The PDK used here is IHP SG13G2 with a modified .lib file: the timing, capacitance and power values were changed, while the .lef, .gds and wire RC files are unchanged. All results below are for the modified .lib, and differ from what the original PDK gives.

[src/rtl/pm_boot_loader.sv]
// rtl/pm_boot_loader.sv - boot-time program-memory loader
//
// Purpose: takes a byte stream made of a 2-byte word count N (MSB first),
// N words of PMD_SIZE/8 bytes each (MSB first) and one XOR checksum byte
// covering the data bytes. It writes the assembled words to program memory
// starting at BASE_ADD and keeps the core in reset until the checksum
// matches.
//
// Ports:
//   clk, reset      core clock, synchronous active-high reset
//   ldr_in_vld/dt   input byte stream; a byte transfers when vld & rdy
//   ldr_in_rdy      loader can accept a byte this cycle
//   ldr_pm_cslt     PM chip select / write strobe (one cycle per word)
//   ldr_pm_wrb      PM write enable
//   ldr_pm_add/dt   PM write address / data (hold between writes)
//   ldr_core_rst    core reset, released once the image is verified
//   ldr_done        load complete with a good checksum (sticky)
//   ldr_err         load failed: size overflow or bad checksum (sticky)
module pm_boot_loader #(
  parameter int PMA_SIZE = 16,
  parameter int PMD_SIZE = 32,
  parameter int BASE_ADD = 0
) (
  input  logic                clk,
  input  logic                reset,
  input  logic                ldr_in_vld,
  input  logic [7:0]          ldr_in_dt,
  output logic                ldr_in_rdy,
  output logic                ldr_pm_cslt,
  output logic                ldr_pm_wrb,
  output logic [PMA_SIZE-1:0] ldr_pm_add,
  output logic [PMD_SIZE-1:0] ldr_pm_dt,
  output logic                ldr_core_rst,
  output logic                ldr_done,
  output logic                ldr_err
);

  localparam int BPW = PMD_SIZE / 8;
  localparam int BW  = (BPW > 1) ? $clog2(BPW) : 1;
  localparam logic [32:0] PM_DEPTH = 33'd1 << PMA_SIZE;

  typedef enum logic [2:0] {HDR0, HDR1, DATA, WR, CHK, DONE, ERR} state_t;

  state_t              state, state_nx;
  logic                rdy_nx;
  logic [7:0]          n_hi;
  logic [15:0]         n_words;
  // One bit wider than the word count so the index can reach N itself.
  logic [16:0]         widx;
  logic [16:0]         widx_inc;
  logic [BW-1:0]       bcnt;
  logic [7:0]          csum;
  logic [PMD_SIZE-1:0] word;
  logic [PMD_SIZE-1:0] word_nx;
  logic [32:0]         hdr_end;
  logic                take;
  logic                last_byte;

  assign take      = ldr_in_vld & ldr_in_rdy;
  assign widx_inc  = widx + 17'd1;
  assign last_byte = (bcnt == BW'(BPW - 1));
  assign word_nx   = PMD_SIZE'({word, ldr_in_dt});
  // End address of the image, computed wide so an oversized N cannot wrap.
  assign hdr_end   = 33'(BASE_ADD) + {17'd0, n_hi, ldr_in_dt};

  always_ff @(posedge clk) begin
    if (reset) state <= HDR0;
    else       state <= state_nx;
  end

  always_comb begin
    state_nx = state;
    rdy_nx   = 1'b0;
    case (state)
      HDR0: if (take) state_nx = HDR1;
      HDR1: if (take) begin
        if (hdr_end > PM_DEPTH)             state_nx = ERR;
        else if ({n_hi, ldr_in_dt} == 16'd0) state_nx = CHK;
        else                                state_nx = DATA;
      end
      DATA: if (take && last_byte) state_nx = WR;
      WR:   state_nx = (widx_inc == {1'b0, n_words}) ? CHK : DATA;
      CHK:  if (take) state_nx = (ldr_in_dt == csum) ? DONE : ERR;
      DONE: state_nx = DONE;
      ERR:  state_nx = ERR;
      default: state_nx = ERR;
    endcase
    // rdy is registered from the next state, which keeps it low during
    // reset and through the first cycle after reset deasserts.
    rdy_nx = (state_nx == HDR0) || (state_nx == HDR1) ||
             (state_nx == DATA) || (state_nx == CHK);
  end

  always_ff @(posedge clk) begin
    if (reset) begin
      ldr_in_rdy <= 1'b0;
      n_hi       <= '0;
      n_words    <= '0;
      widx       <= '0;
      bcnt       <= '0;
      csum       <= '0;
      word       <= '0;
      ldr_pm_add <= '0;
      ldr_pm_dt  <= '0;
    end else begin
      ldr_in_rdy <= rdy_nx;
      case (state)
        HDR0: if (take) n_hi <= ldr_in_dt;
        HDR1: if (take) n_words <= {n_hi, ldr_in_dt};
        DATA: if (take) begin
          word <= word_nx;
          csum <= csum ^ ldr_in_dt;
          if (last_byte) begin
            // Address and data are loaded here so they are valid during WR.
            bcnt       <= '0;
            ldr_pm_add <= PMA_SIZE'(BASE_ADD) + PMA_SIZE'(widx);
            ldr_pm_dt  <= word_nx;
          end else begin
            bcnt <= bcnt + BW'(1);
          end
        end
        WR: widx <= widx_inc;
        default: ;
      endcase
    end
  end

  assign ldr_pm_cslt  = (state == WR);
  assign ldr_pm_wrb   = (state == WR);
  assign ldr_done     = (state == DONE);
  assign ldr_err      = (state == ERR);
  assign ldr_core_rst = (state != DONE);

endmodule

[config.mk]
export PLATFORM = ihp-sg13g2
export DESIGN_NAME = pm_boot_loader
export DESIGN_NICKNAME = d
export VERILOG_FILES = /design/src/rtl/pm_boot_loader.sv
export SDC_FILE = /design/constraint.sdc
export NUM_CORES = 1
export LEC_CHECK = 0
export BUFFER_PORTS_ARGS = -buffer_cell sg13g2_buf_4
export CAP_MARGIN = 0
export CORE_AREA = 18 18 165 278
export CTS_BUF_LIST = sg13g2_buf_8
export DETAILED_ROUTE_END_ITERATION = 8
export DIE_AREA = 0 0 183 296
export GPL_TIMING_DRIVEN = 1
export LIB_FILES = /design/modified/sg13g2_stdcell_typ_1p20V_25C.lib
export PLACE_DENSITY = 0.54
export SYNTH_ARGS = -nofsm -noshare
export SYNTH_HDL_FRONTEND = slang
export SYNTH_SLANG_ARGS = --single-unit
export TNS_END_PERCENT = 1
[constraint.sdc]
create_clock -name clk -period 3 [get_ports clk]
set_input_delay 0.6 -clock clk [delete_from_list [all_inputs] [get_ports clk]]
set_output_delay 0.6 -clock clk [all_outputs]
set_load 0.05 [all_outputs]
[ihp-sg13g2_excerpts/config.mk]
# Some lines of ihp-sg13g2/config.mk
# The design's config.mk overrides what is set with ?=.
export DONT_USE_CELLS += \
sg13g2_lgcp_1 \
sg13g2_sighold \
sg13g2_slgcp_1 \
sg13g2_dfrbp_2
export MIN_ROUTING_LAYER    ?= Metal2
export MAX_ROUTING_LAYER    ?= Metal5
[ihp-sg13g2_excerpts/tech.lef]
# Some lines of ihp-sg13g2/lef/sg13g2_tech.lef
LAYER Metal2
  TYPE ROUTING ;
  DIRECTION VERTICAL ;
  PITCH 0.48 ;
  WIDTH 0.20 ;
END Metal2
LAYER Metal3
  TYPE ROUTING ;
  DIRECTION HORIZONTAL ;
  PITCH 0.42 ;
  WIDTH 0.20 ;
END Metal3
LAYER Metal4
  TYPE ROUTING ;
  DIRECTION VERTICAL ;
  PITCH 0.48 ;
  WIDTH 0.20 ;
END Metal4
LAYER Metal5
  TYPE ROUTING ;
  DIRECTION HORIZONTAL ;
  PITCH 0.42 ;
  WIDTH 0.20 ;
END Metal5
# Some lines of ihp-sg13g2/lef/sg13g2_stdcell.lef
SITE CoreSite
  CLASS CORE ;
  SIZE 0.48 BY 3.78 ;
END CoreSite
[ihp-sg13g2_excerpts/setRC.tcl]
# Some lines of ihp-sg13g2/setRC.tcl
# Resistance in kohm and capacitance in pF, per um of wire. Final timing uses extracted values instead.
set_layer_rc -layer Metal2 -resistance 2.53519E-03 -capacitance 1.69121E-04
set_layer_rc -layer Metal3 -resistance 1.54329E-03 -capacitance 1.82832E-04
set_layer_rc -layer Metal4 -resistance 6.31424E-04 -capacitance 1.66454E-04
set_layer_rc -layer Metal5 -resistance 6.84051E-04 -capacitance 8.57431E-05
set_wire_rc -signal -resistance 2.07259E-03 -capacitance 1.73072E-04
set_wire_rc -clock -resistance 2.48603E-03 -capacitance 1.44812E-04
[ihp-sg13g2_excerpts/modified/cells.lib]
/* modified .lib: these are not the original PDK's values */
/* Excerpt of the modified library that the flow read. Cells: for some kinds of gate, the type with
   the most total area after synthesis. Some cells of the worst setup path after synthesis are
   included. Some of that path's arcs have their delay table, with only the index points near the
   path's slews and loads. Further tables are examples, with their first few index points only.
   Other cells, attributes and tables are omitted. */
/* /design/modified/sg13g2_stdcell_typ_1p20V_25C.lib (modified) */
library (sg13g2_stdcell_typ_1p20V_25C) {
  delay_model : table_lookup;
  capacitive_load_unit (1,pf);
  leakage_power_unit : "1pW";
  time_unit : "1ns";
  voltage_unit : "1V";
  nom_voltage : 1.2;
  power_lut_template (POWER_7x7ds1) {
    variable_1 : input_transition_time;
    variable_2 : total_output_net_capacitance;
  }
  lu_table_template (TIMING_DELAY_7x7ds1) {
    variable_1 : input_net_transition;
    variable_2 : total_output_net_capacitance;
  }
  power_lut_template (passive_POWER_7x1ds1) {
    variable_1 : input_transition_time;
  }
  cell (sg13g2_a21oi_1) {
    area : 9.072;
    cell_leakage_power : 49.2251;
    pin (Y) {
      direction : "output";
      function : "!((A1*A2)+B1)";
      max_capacitance : 0.3;
      timing () {
        related_pin : "A1";
        timing_sense : negative_unate;
        timing_type : combinational;
        cell_rise (TIMING_DELAY_7x7ds1) {
          index_1 ("0.0186, 0.0966");
          index_2 ("0.001, 0.0234");
          values ( \
            "0.0351826, 0.134027", \
            "0.0544859, 0.158371" \
          );
        }
      }
      internal_power () {
        related_pin : "B1";
        rise_power (POWER_7x7ds1) {
          index_1 ("0.0186, 0.0966");
          index_2 ("0.001, 0.0234, 0.039");
          values ( \
            "0.00361584, 0.00433728, 0.00427072", \
            "0.00352, 0.00393602, 0.00401346" \
          );
        }
      }
    }
    pin (A1) {
      direction : "input";
      capacitance : 0.00283308;
    }
    pin (A2) {
      direction : "input";
      capacitance : 0.00286652;
    }
    pin (B1) {
      direction : "input";
      capacitance : 0.00270559;
    }
  }
  cell (sg13g2_and2_1) {
    area : 9.072;
    cell_leakage_power : 110.088;
    pin (X) {
      direction : "output";
      function : "(A*B)";
      max_capacitance : 0.3;
    }
    pin (A) {
      direction : "input";
      capacitance : 0.00241543;
    }
    pin (B) {
      direction : "input";
      capacitance : 0.00240931;
    }
  }
  cell (sg13g2_and3_1) {
    area : 12.7008;
    pin (X) {
      direction : "output";
      function : "(A*B*C)";
      max_capacitance : 0.3;
      timing () {
        related_pin : "C";
        timing_sense : positive_unate;
        timing_type : combinational;
        cell_rise (TIMING_DELAY_7x7ds1) {
          index_1 ("0.0186, 0.0966, 0.174");
          index_2 ("0.001, 0.0234, 0.039");
          values ( \
            "0.100907, 0.174758, 0.217981", \
            "0.12936, 0.203851, 0.246979", \
            "0.149723, 0.225643, 0.269018" \
          );
        }
      }
    }
    pin (A) {
      direction : "input";
      capacitance : 0.00240893;
    }
    pin (B) {
      direction : "input";
      capacitance : 0.00238869;
    }
    pin (C) {
      direction : "input";
      capacitance : 0.00239636;
    }
  }
  cell (sg13g2_buf_1) {
    area : 7.2576;
    cell_leakage_power : 89.3568;
    pin (X) {
      direction : "output";
      function : "A";
      max_capacitance : 0.3;
      timing () {
        related_pin : "A";
        timing_sense : positive_unate;
        timing_type : combinational;
        cell_rise (TIMING_DELAY_7x7ds1) {
          index_1 ("0.0186, 0.0966");
          index_2 ("0.001, 0.0234, 0.039");
          values ( \
            "0.0273355, 0.0634233, 0.0873901", \
            "0.0456359, 0.0820754, 0.106081" \
          );
        }
      }
    }
    pin (A) {
      direction : "input";
      capacitance : 0.00287451;
    }
  }
  cell (sg13g2_dfrbpq_1) {
    area : 48.9888;
    cell_leakage_power : 275.679;
    pin (Q) {
      direction : "output";
      function : "IQ";
      max_capacitance : 0.3;
      timing () {
        related_pin : "CLK";
        timing_sense : non_unate;
        timing_type : rising_edge;
        cell_rise (TIMING_DELAY_7x7ds1) {
          index_1 ("0.0186, 0.0966");
          index_2 ("0.001, 0.0234");
          values ( \
            "0.123486, 0.175029", \
            "0.153168, 0.205165" \
          );
        }
      }
    }
    pin (CLK) {
      direction : "input";
      capacitance : 0.00340671;
      internal_power () {
        rise_power (passive_POWER_7x1ds1) {
          index_1 ("0.0186, 0.0966");
          values ( \
            "0.0143608, 0.0138587" \
          );
        }
      }
    }
    pin (D) {
      direction : "input";
      capacitance : 0.00174613;
    }
    pin (RESET_B) {
      direction : "input";
      capacitance : 0.00625659;
    }
    ff (IQ,IQN) {
      clear : "RESET_B'";
      clocked_on : "CLK";
      next_state : "D";
    }
  }
  cell (sg13g2_inv_1) {
    area : 5.4432;
    cell_leakage_power : 30.2415;
    pin (Y) {
      direction : "output";
      function : "!(A)";
      max_capacitance : 0.3;
      timing () {
        related_pin : "A";
        timing_sense : negative_unate;
        timing_type : combinational;
        cell_rise (TIMING_DELAY_7x7ds1) {
          index_1 ("0.0186, 0.0966, 0.174");
          index_2 ("0.001, 0.0234");
          values ( \
            "0.0125445, 0.0517871", \
            "0.0242984, 0.0777012", \
            "0.0301702, 0.0982283" \
          );
        }
      }
    }
    pin (A) {
      direction : "input";
      capacitance : 0.00410045;
    }
  }
  cell (sg13g2_mux2_1) {
    area : 18.144;
    cell_leakage_power : 157.657;
    pin (X) {
      direction : "output";
      function : "(!S*A0)+(S*A1)";
      max_capacitance : 0.3;
      timing () {
        related_pin : "A0";
        timing_sense : positive_unate;
        timing_type : combinational;
        cell_rise (TIMING_DELAY_7x7ds1) {
          index_1 ("0.0186, 0.0966, 0.174");
          index_2 ("0.001, 0.0234, 0.039");
          values ( \
            "0.0451022, 0.0854183, 0.11076", \
            "0.0653764, 0.105882, 0.131279", \
            "0.0791729, 0.120189, 0.145667" \
          );
        }
      }
    }
    pin (A0) {
      direction : "input";
      capacitance : 0.00316983;
    }
    pin (A1) {
      direction : "input";
      capacitance : 0.00328846;
    }
    pin (S) {
      direction : "input";
      capacitance : 0.00575735;
    }
  }
  cell (sg13g2_nand2_1) {
    area : 7.2576;
    cell_leakage_power : 72.3086;
    pin (Y) {
      direction : "output";
      function : "!(A*B)";
      max_capacitance : 0.3;
      timing () {
        related_pin : "B";
        timing_sense : negative_unate;
        timing_type : combinational;
        cell_fall (TIMING_DELAY_7x7ds1) {
          index_1 ("0.0186, 0.0966");
          index_2 ("0.001, 0.0234");
          values ( \
            "0.0308536, 0.112794", \
            "0.0525311, 0.145253" \
          );
        }
      }
      internal_power () {
        related_pin : "B";
        rise_power (POWER_7x7ds1) {
          index_1 ("0.0186, 0.0966, 0.174");
          index_2 ("0.001, 0.0234");
          values ( \
            "0.00297313, 0.00319801", \
            "0.00274062, 0.00299052", \
            "0.00291794, 0.00289653" \
          );
        }
      }
    }
    pin (A) {
      direction : "input";
      capacitance : 0.00294365;
    }
    pin (B) {
      direction : "input";
      capacitance : 0.00303768;
    }
  }
  cell (sg13g2_nor2_1) {
    area : 7.2576;
    cell_leakage_power : 52.2418;
    pin (Y) {
      direction : "output";
      function : "!(A+B)";
      max_capacitance : 0.3;
    }
    pin (A) {
      direction : "input";
      capacitance : 0.00334475;
    }
    pin (B) {
      direction : "input";
      capacitance : 0.00321097;
    }
  }
  cell (sg13g2_nor3_1) {
    area : 9.072;
    pin (Y) {
      direction : "output";
      function : "!(A+B+C)";
      max_capacitance : 0.3;
      timing () {
        related_pin : "C";
        timing_sense : negative_unate;
        timing_type : combinational;
        cell_rise (TIMING_DELAY_7x7ds1) {
          index_1 ("0.0186, 0.0966");
          index_2 ("0.001, 0.0234");
          values ( \
            "0.0538706, 0.250785", \
            "0.0783294, 0.279614" \
          );
        }
      }
    }
    pin (A) {
      direction : "input";
      capacitance : 0.00331208;
    }
    pin (B) {
      direction : "input";
      capacitance : 0.00332449;
    }
    pin (C) {
      direction : "input";
      capacitance : 0.00318864;
    }
  }
  cell (sg13g2_o21ai_1) {
    area : 9.072;
    cell_leakage_power : 64.5864;
    pin (Y) {
      direction : "output";
      function : "!((A1+A2)*B1)";
      max_capacitance : 0.3;
      timing () {
        related_pin : "A1";
        timing_sense : negative_unate;
        timing_type : combinational;
        cell_rise (TIMING_DELAY_7x7ds1) {
          index_1 ("0.0186, 0.0966, 0.174");
          index_2 ("0.001, 0.0234");
          values ( \
            "0.043447, 0.145358", \
            "0.0619764, 0.166421", \
            "0.0740246, 0.184447" \
          );
        }
      }
    }
    pin (A1) {
      direction : "input";
      capacitance : 0.00316926;
    }
    pin (A2) {
      direction : "input";
      capacitance : 0.00314016;
    }
    pin (B1) {
      direction : "input";
      capacitance : 0.00301705;
    }
  }
  cell (sg13g2_or3_1) {
    area : 12.7008;
    cell_leakage_power : 54.8653;
    pin (X) {
      direction : "output";
      function : "(A+B+C)";
      max_capacitance : 0.3;
      timing () {
        related_pin : "A";
        timing_sense : positive_unate;
        timing_type : combinational;
        cell_rise (TIMING_DELAY_7x7ds1) {
          index_1 ("0.0186, 0.0966, 0.174");
          index_2 ("0.001, 0.0234, 0.039");
          values ( \
            "0.0387338, 0.0793182, 0.105544", \
            "0.0632652, 0.104086, 0.130288", \
            "0.0799434, 0.12142, 0.147599" \
          );
        }
      }
    }
    pin (A) {
      direction : "input";
      capacitance : 0.00321685;
    }
    pin (B) {
      direction : "input";
      capacitance : 0.00313426;
    }
    pin (C) {
      direction : "input";
      capacitance : 0.00297982;
    }
  }
  cell (sg13g2_tiehi) {
    area : 7.2576;
    cell_leakage_power : 50.5175;
    pin (L_HI) {
      direction : "output";
      function : "1";
    }
  }
  cell (sg13g2_xor2_1) {
    area : 14.5152;
    cell_leakage_power : 92.4085;
    pin (X) {
      direction : "output";
      function : "(A^B)";
      max_capacitance : 0.3;
      timing () {
        related_pin : "A";
        timing_sense : non_unate;
        timing_type : combinational;
        cell_rise (TIMING_DELAY_7x7ds1) {
          index_1 ("0.0186, 0.0966");
          index_2 ("0.001, 0.0234, 0.039");
          values ( \
            "0.035823, 0.116307, 0.17143", \
            "0.0532772, 0.136498, 0.1918" \
          );
        }
      }
    }
    pin (A) {
      direction : "input";
      capacitance : 0.00597508;
    }
    pin (B) {
      direction : "input";
      capacitance : 0.00534103;
    }
  }
}
The following results are with the modified .lib, not the original.
Yosys cells after proc, flatten, opt, wreduce, memory -nomap -nowiden
Index checks and enable logic that the tools add are counted.
{"block": "totals", "reg_bits": 127, "latch_bits": 0, "ramBits": 0, "romBits": 0, "out_inout_bits": 54, "elab_cells": 49, "mem_count": 0}
{"block": "op_classes", "n_addsub": 2, "multipliers": 0, "div": 0, "n_lt_le_gt_ge": 1, "n_eq_ne": 13, "shifts": 0, "mux": 10, "bitwise_logic": 2, "reduce_logical": 11}
{"cell": "$mux W3", "n": 7}
{"cell": "$pmux W3 S6", "n": 1}
{"cell": "$add A17 B1 Y17 const B", "n": 1}
{"cell": "$eq A17 B16 Y1", "n": 1}
{"cell": "$gt A16 B17 Y1 const B", "n": 1}
{"cell": "$logic_not A16 Y1", "n": 1}
{"cell": "$eq A3 B3 Y1 const B", "n": 4}
{"cell": "$eq A3 B2 Y1 const B", "n": 3}
{"cell": "$eq A8 B8 Y1", "n": 1}
{"cell": "$xor A8 B8 Y8", "n": 1}
{"cell": "$eq A3 B1 Y1 const B", "n": 2}
{"cell": "$logic_not A3 Y1", "n": 2}
{"cell": "$reduce_and A2 Y1", "n": 3}
{"cell": "$mux W2", "n": 2}
{"cell": "$logic_or A1 B1 Y1", "n": 3}
{"cell": "$ne A3 B3 Y1 const B", "n": 1}
{"cell": "$reduce_and A3 Y1", "n": 1}
{"cell": "$add A2 B1 Y2 const B", "n": 1}
{"cell": "$eq A2 B2 Y1 const B", "n": 1}
{"cell": "$and A1 B1 Y1", "n": 1}
{"cell": "$logic_and A1 B1 Y1", "n": 1}

Longest topological paths before layout
{"block": "depth", "word_depth": 9, "mapped_depth": 9}

Least setup slack after synthesis
OpenSTA, ideal clock, no wires.
{"block": "synth_path", "path_kind": "input -> register", "start": "in ldr_in_vld", "end": "reg ldr_pm_add[3]", "arrival_ns": 1.205, "required_ns": 2.905, "slack_ns": 1.700, "cell_stages": 9, "path_buffers": 4, "cell_sequence": "nand2_2 -> nor3_1 -> buf_2 -> and3_1 -> buf_1 -> buf_2 -> buf_2 -> nand2_1 -> a21oi_1"}
{"block": "synth_between", "elab_chain_cells": 2}
{"item": "start, declared", "line": "26", "rtl": "input logic ldr_in_vld,"}
{"item": "$and A1 B1 Y1", "line": "59", "rtl": "assign take = ldr_in_vld & ldr_in_rdy;"}
{"item": "$reduce_and A3 Y1 (no line)"}
{"item": "end signal, assigned", "line": "116", "rtl": "ldr_pm_add <= PMA_SIZE'(BASE_ADD) + PMA_SIZE'(widx);"}
{"item": "end, declared", "line": "31", "rtl": "output logic [PMA_SIZE-1:0] ldr_pm_add,"}
No other way between the ends.
A chain may end at the register's enable or synchronous reset.

Worst setup path in the final report
{"block": "layout_path", "start": "in ldr_in_vld", "end": "reg ldr_pm_dt[5]"}
{"block": "layout_between", "elab_chain_cells": 2}
{"item": "$and A1 B1 Y1", "line": "59"}
{"item": "$reduce_and A3 Y1 (no line)"}
{"item": "end signal, assigned", "line": "117", "rtl": "ldr_pm_dt <= word_nx;"}
{"item": "end, declared", "line": "32", "rtl": "output logic [PMD_SIZE-1:0] ldr_pm_dt,"}
No other way between the ends.

Use of the excerpt's cells after synthesis
{"lib_cell": "dfrbpq_1", "n": 127, "total_area_um2": 6221.6}
{"lib_cell": "nand2_1", "n": 189, "total_area_um2": 1371.7}
{"lib_cell": "a21oi_1", "n": 93, "total_area_um2": 843.7}
{"lib_cell": "xor2_1", "n": 25, "total_area_um2": 362.9}
{"lib_cell": "mux2_1", "n": 16, "total_area_um2": 290.3}
{"lib_cell": "buf_1", "n": 36, "total_area_um2": 261.3}
{"lib_cell": "nor2_1", "n": 36, "total_area_um2": 261.3}
{"lib_cell": "and2_1", "n": 10, "total_area_um2": 90.7}
{"lib_cell": "nor3_1", "n": 9, "total_area_um2": 81.6}
{"lib_cell": "o21ai_1", "n": 7, "total_area_um2": 63.5}
{"lib_cell": "and3_1", "n": 4, "total_area_um2": 50.8}
{"lib_cell": "inv_1", "n": 9, "total_area_um2": 49.0}
{"lib_cell": "or3_1", "n": 2, "total_area_um2": 25.4}
{"lib_cell": "tiehi", "n": 1, "total_area_um2": 7.3}
{"lib_cell": "types not in the excerpt (20)", "n": 98, "total_area_um2": 1206.5}
{"lib_cell": "total", "n": 662, "total_area_um2": 11187.6}

Worst setup path after synthesis, arc by arc
OpenSTA, ideal clock, no wires.
{"block": "synth_path_start", "path_kind": "input -> register", "input_arrival_ns": 0.6000}
{"lib_cell": "nand2_2", "pins": "A -> Y", "edge_in_out": "rise -> fall", "in_slew_ns": 0.0000, "load_cap_pF": 0.0228, "arc_delay_ns": 0.0602}
{"lib_cell": "nor3_1", "pins": "C -> Y", "edge_in_out": "fall -> rise", "in_slew_ns": 0.0840, "load_cap_pF": 0.0034, "arc_delay_ns": 0.0957}
{"lib_cell": "buf_2", "pins": "A -> X", "edge_in_out": "rise -> rise", "in_slew_ns": 0.0897, "load_cap_pF": 0.0306, "arc_delay_ns": 0.0749}
{"lib_cell": "and3_1", "pins": "C -> X", "edge_in_out": "rise -> rise", "in_slew_ns": 0.0407, "load_cap_pF": 0.0029, "arc_delay_ns": 0.1153}
{"lib_cell": "buf_1", "pins": "A -> X", "edge_in_out": "rise -> rise", "in_slew_ns": 0.0318, "load_cap_pF": 0.0121, "arc_delay_ns": 0.0484}
{"lib_cell": "buf_2", "pins": "A -> X", "edge_in_out": "rise -> rise", "in_slew_ns": 0.0326, "load_cap_pF": 0.0318, "arc_delay_ns": 0.0605}
{"lib_cell": "buf_2", "pins": "A -> X", "edge_in_out": "rise -> rise", "in_slew_ns": 0.0413, "load_cap_pF": 0.0316, "arc_delay_ns": 0.0627}
{"lib_cell": "nand2_1", "pins": "B -> Y", "edge_in_out": "rise -> fall", "in_slew_ns": 0.0412, "load_cap_pF": 0.0029, "arc_delay_ns": 0.0442}
{"lib_cell": "a21oi_1", "pins": "A1 -> Y", "edge_in_out": "fall -> rise", "in_slew_ns": 0.0373, "load_cap_pF": 0.0017, "arc_delay_ns": 0.0431}
{"block": "synth_path_end", "arrival_ns": 1.2050, "required_ns": 2.9047, "slack_ns": 1.6998}

The following results are with the modified .lib, not the original.
==> summary.txt <==
GRT
  – Antenna violations before repair: 0
  – Total global routing track utilization: 5.57%
  – Via count of the first global-routing pass: 4,894
  – Total global routing overflow: 0
  – Maximum number of pins on one net before global-route repair: 17
  – Wire length of the first global-routing pass: 33,900 um

Clocking
  – Total CTS buffers: 49
  – Sink Count: 127
  – Clock tree from TritonCTS: done
  – Post-cts sizing count: 0
  – Hold Buf Count CTS: 0
  – CTS max path bufs: 3
  – Clock-pin slew of the registers on the worst-case setup and hold paths: 0.01 ns
  – Count of H-tree levels built during CTS: 5
  – Root Driver: sg13g2_buf_8
  – Number of setup buffers added after CTS: 0
  – Skew-Pair Late Insertion Delay: 0.17 ns

Power
  – Clk network pwr share: 42.5%
  – Leakage: 1290 nW
  – Proportion of power drawn by flip-flops and latches: 55.4%
  – Internal: 0.00472 W
  – Combinational Power Share: 2.1%
  – Switching power as a share of total power: 13.6%
  – Switching pwr: 0.000742 W
  – Largest voltage drop on the vdd net: 4540 uV
  – Total power divided by cell area: 387 mW/mm^2

Placed design
  – Pre-CTS worst setup slack: 1.22 ns
  – Post-DP HPWL: 16,900 um
  – Final RePlAce weighted congestion: 0.453
  – Buffers added on ports: 64

Cells and area
  – Diode count: 0
  – Layout filler cell count: 2,458
  – NumNets Final: 914
  – Area growth syn-to-layout: 26.2%
  – Fraction of layout cells with a size suffix above 1: 13.2%

Routing
  – Metal3 wire length: 7640 um
  – Metal4 routed wirelength: 357 um
  – Starting DRC count in detailed routing: 193
  – Wire length reported by the detailed router: 21,800 um
  – Number of vias per cell after detailed routing: 5.38
  – Final routed DRC violation total: 0
  – Total via count in the routed design: 4,854
  – Wire length the detailed router placed on Metal2: 13,800 um
  – Detail-routed net length per standard cell: 24.2 um
  – First-pass DRT Iterations: 4
  – Remaining antenna violation count after routing: 0

Critical path
  – Cell at the slowest stage of the critical path: sg13g2_nand3_1
  – Data arrival, critical path: 1.62 ns
  – Delay of the slowest cell on the worst path: 0.30 ns
  – Biggest fanout along the worst timing path: 8
  – Critical path buffers and inverters: 4
  – Most frequent cell on the critical path: sg13g2_buf_1
  – Worst path cell trace: buf_4 -> nand2_2 -> nor3_1 -> buf_1 -> nand3_1 -> buf_1 -> buf_1 -> nand2_1 -> a21oi_1
  – Top delay family on crit path: simple AND/OR/NAND/NOR gates
  – Critical path launch point type: input port
  – Worst-case register-to-register setup slack: 1.48 ns
  – Category of the most critical setup path: in -> reg
  – Type of element capturing the critical path: flip-flop
  – Required time reported for the critical path endpoint: 3.07 ns

Run status
  – Violations in the final reports: max-fanout violations
  – Status: finished with violations

Synth
  – Fraction of the yosys area taken by sequential cells: 55.6%
  – Post-synthesis instance area: 0.0112 sq mm
  – Mean Syn Cell Area: 16.9 sq um
  – Flip-flop and latch count after synthesis: 127
  – Ys Warns: 1
  – Top FF cell, synth: sg13g2_dfrbpq_1
  – Netlist cell types: 34
  – Mapped Cells: 662

STA
  – Total setup violations reported at the end of the flow: 0
  – RSZ-0062 raised after global routing: no
  – Relative slew margins: 79.1%
  – Number of max-slew violations in the final report: 0
  – Setup TNS after final layout: 0 ns
  – Final critical-path required period: 1.56 ns
  – Min setup slack post-route: 1.44 ns
  – Worst Clk Skew: 0.00891 ns
  – Top achievable clock speed: 643 MHz
  – Max-fanout violation count: 1
  – Final worst-path cycle share: 51.9%
  – Worst slew pin tran: 0.523 ns
  – Count of final hold-check violations: 0

Floorplanning
  – Std-Cell Core Area: 0.0376 sq mm
  – Num tapcells: 0
  – Starting utilization of the core area: 29.7%
  – DIE HEIGHT: 296 um
  – Floorplan row count: 68
  – DIE AREA: 0.0542 sq mm
  – Top-Level Pins: 65
  – Horizontal die dimension: 183 um

Hold path
  – Worst min path class: reg -> reg

Job
  – Total of max-cap violations: 0
cell usage in the layout, fill, tap and decap left out, types with 4 or more instances in the layout:
cell,n
sg13g2_xnor2_1,24
sg13g2_and3_1,4
sg13g2_nand2b_1,8
sg13g2_tiehi,127
sg13g2_nor2b_1,7
sg13g2_nand3b_1,7
sg13g2_mux2_1,16
sg13g2_nor4_1,9
sg13g2_dfrbpq_1,127
sg13g2_nand4_1,8
sg13g2_buf_8,49
sg13g2_a21oi_1,93
sg13g2_nand3_1,13
sg13g2_o21ai_1,7
sg13g2_buf_1,46
sg13g2_and2_1,10
sg13g2_buf_4,64
sg13g2_nand2_1,189
sg13g2_xor2_1,25
sg13g2_inv_1,10
sg13g2_nor2_1,36
sg13g2_nor3_1,9
tightest hold or removal path, cell delays in order, from the launching register on:
cell,delay [ns]
sg13g2_dfrbpq_1,0.13
sg13g2_nand2_1,0.03
sg13g2_a21oi_1,0.03
power by group through the flow:
| stage | Clock, W | Combinational, W | Sequential, W |
|---|---|---|---|
| detailed placement | 0 | 0.000114 | 0.00304 |
| global route | 0.00244 | 0.000128 | 0.00302 |
| finish | 0.00232 | 0.000115 | 0.00302 |
| global placement | 0 | 0.000113 | 0.00304 |
| CTS | 0.00235 | 0.000114 | 0.00302 |
| floorplan | 0 | 0.0000779 | 0.00303 |
area by class of cell:
| cell class | instances | area (sq um) | share of cell area, % |
|---|---|---|---|
| inverter | 9 | 49.0 | 0.347 |
| multi-input combinational | 479 | 4500 | 31.9 |
| sequential | 127 | 6220 | 44.1 |
| tie | 127 | 922 | 6.53 |
| clock buffer | 49 | 1160 | 8.19 |
| clock inverter | 1 | 5.44 | 0.0386 |
| timing repair buffer | 110 | 1260 | 8.94 |
path summary, 6_finish.rpt:
check / end / start / cells after the start
min: ldr_pm_dt[30] / word[22] / 2
max: ldr_pm_dt[5] / ldr_in_vld / 9
min reg2reg: ldr_pm_dt[30] / word[22] / 2
max reg2reg: state[1] / widx[5] / 6
cell families after synthesis:
family,Yosys count,share of synthesized area [%]
muxes,17,2.94
AOI/OAI and AO/OA,102,8.34
other,1,0.0649
buffers and inverters,55,4.07
xor gates and xnor gates,49,6.36
and+or+nand+nor,311,22.6
DFF,127,55.6
flip-flops by register name, indices dropped and copies added (netlist names), 3 cells and up:
name and flops:
csum 8, ldr_pm_add 16, ldr_pm_dt 32, n_hi 8
n_words 16, state 3, widx 17, word 24
synthesized netlist by cell type (all sizes together) (10+ instances only):
cell    number  area share, %
mux2        16            2.6
buf         46            3.6
xor2        25            3.2
xnor2       24            3.1
nor3        10           0.88
dfrbpq     127             56
and2        10           0.81
nand2      191             12
nor2        36            2.3
a21oi       93            7.5
nor4        10            1.1
nand3       13            1.1
stage by stage:
step	util, %	std cells	instance area (sq um)	power [W]	hold slack [ns]
6_report	37.5	902	14100	0.00546	0.224
5_1_grt	37.5	902	14100	0.00559	0.242
4_1_cts	37.5	902	14100	0.00549	0.226
3_5_place_dp	34.4	852	13000	0.00315	0.222
3_3_place_gp	34.4	852	13000	0.00315	0.218
2_1_floorplan	-	788	12100	0.00311	0.212
routing by layer:
metal	vias up	part of all wire (%)	GRT usage, %
Metal4	0	1.6	0
Metal2	2147	63	16.5
Metal5	-	0	0
Metal3	58	35	6.88
Metal1	2649	-	-
Power figures use the tool's default switching activity.
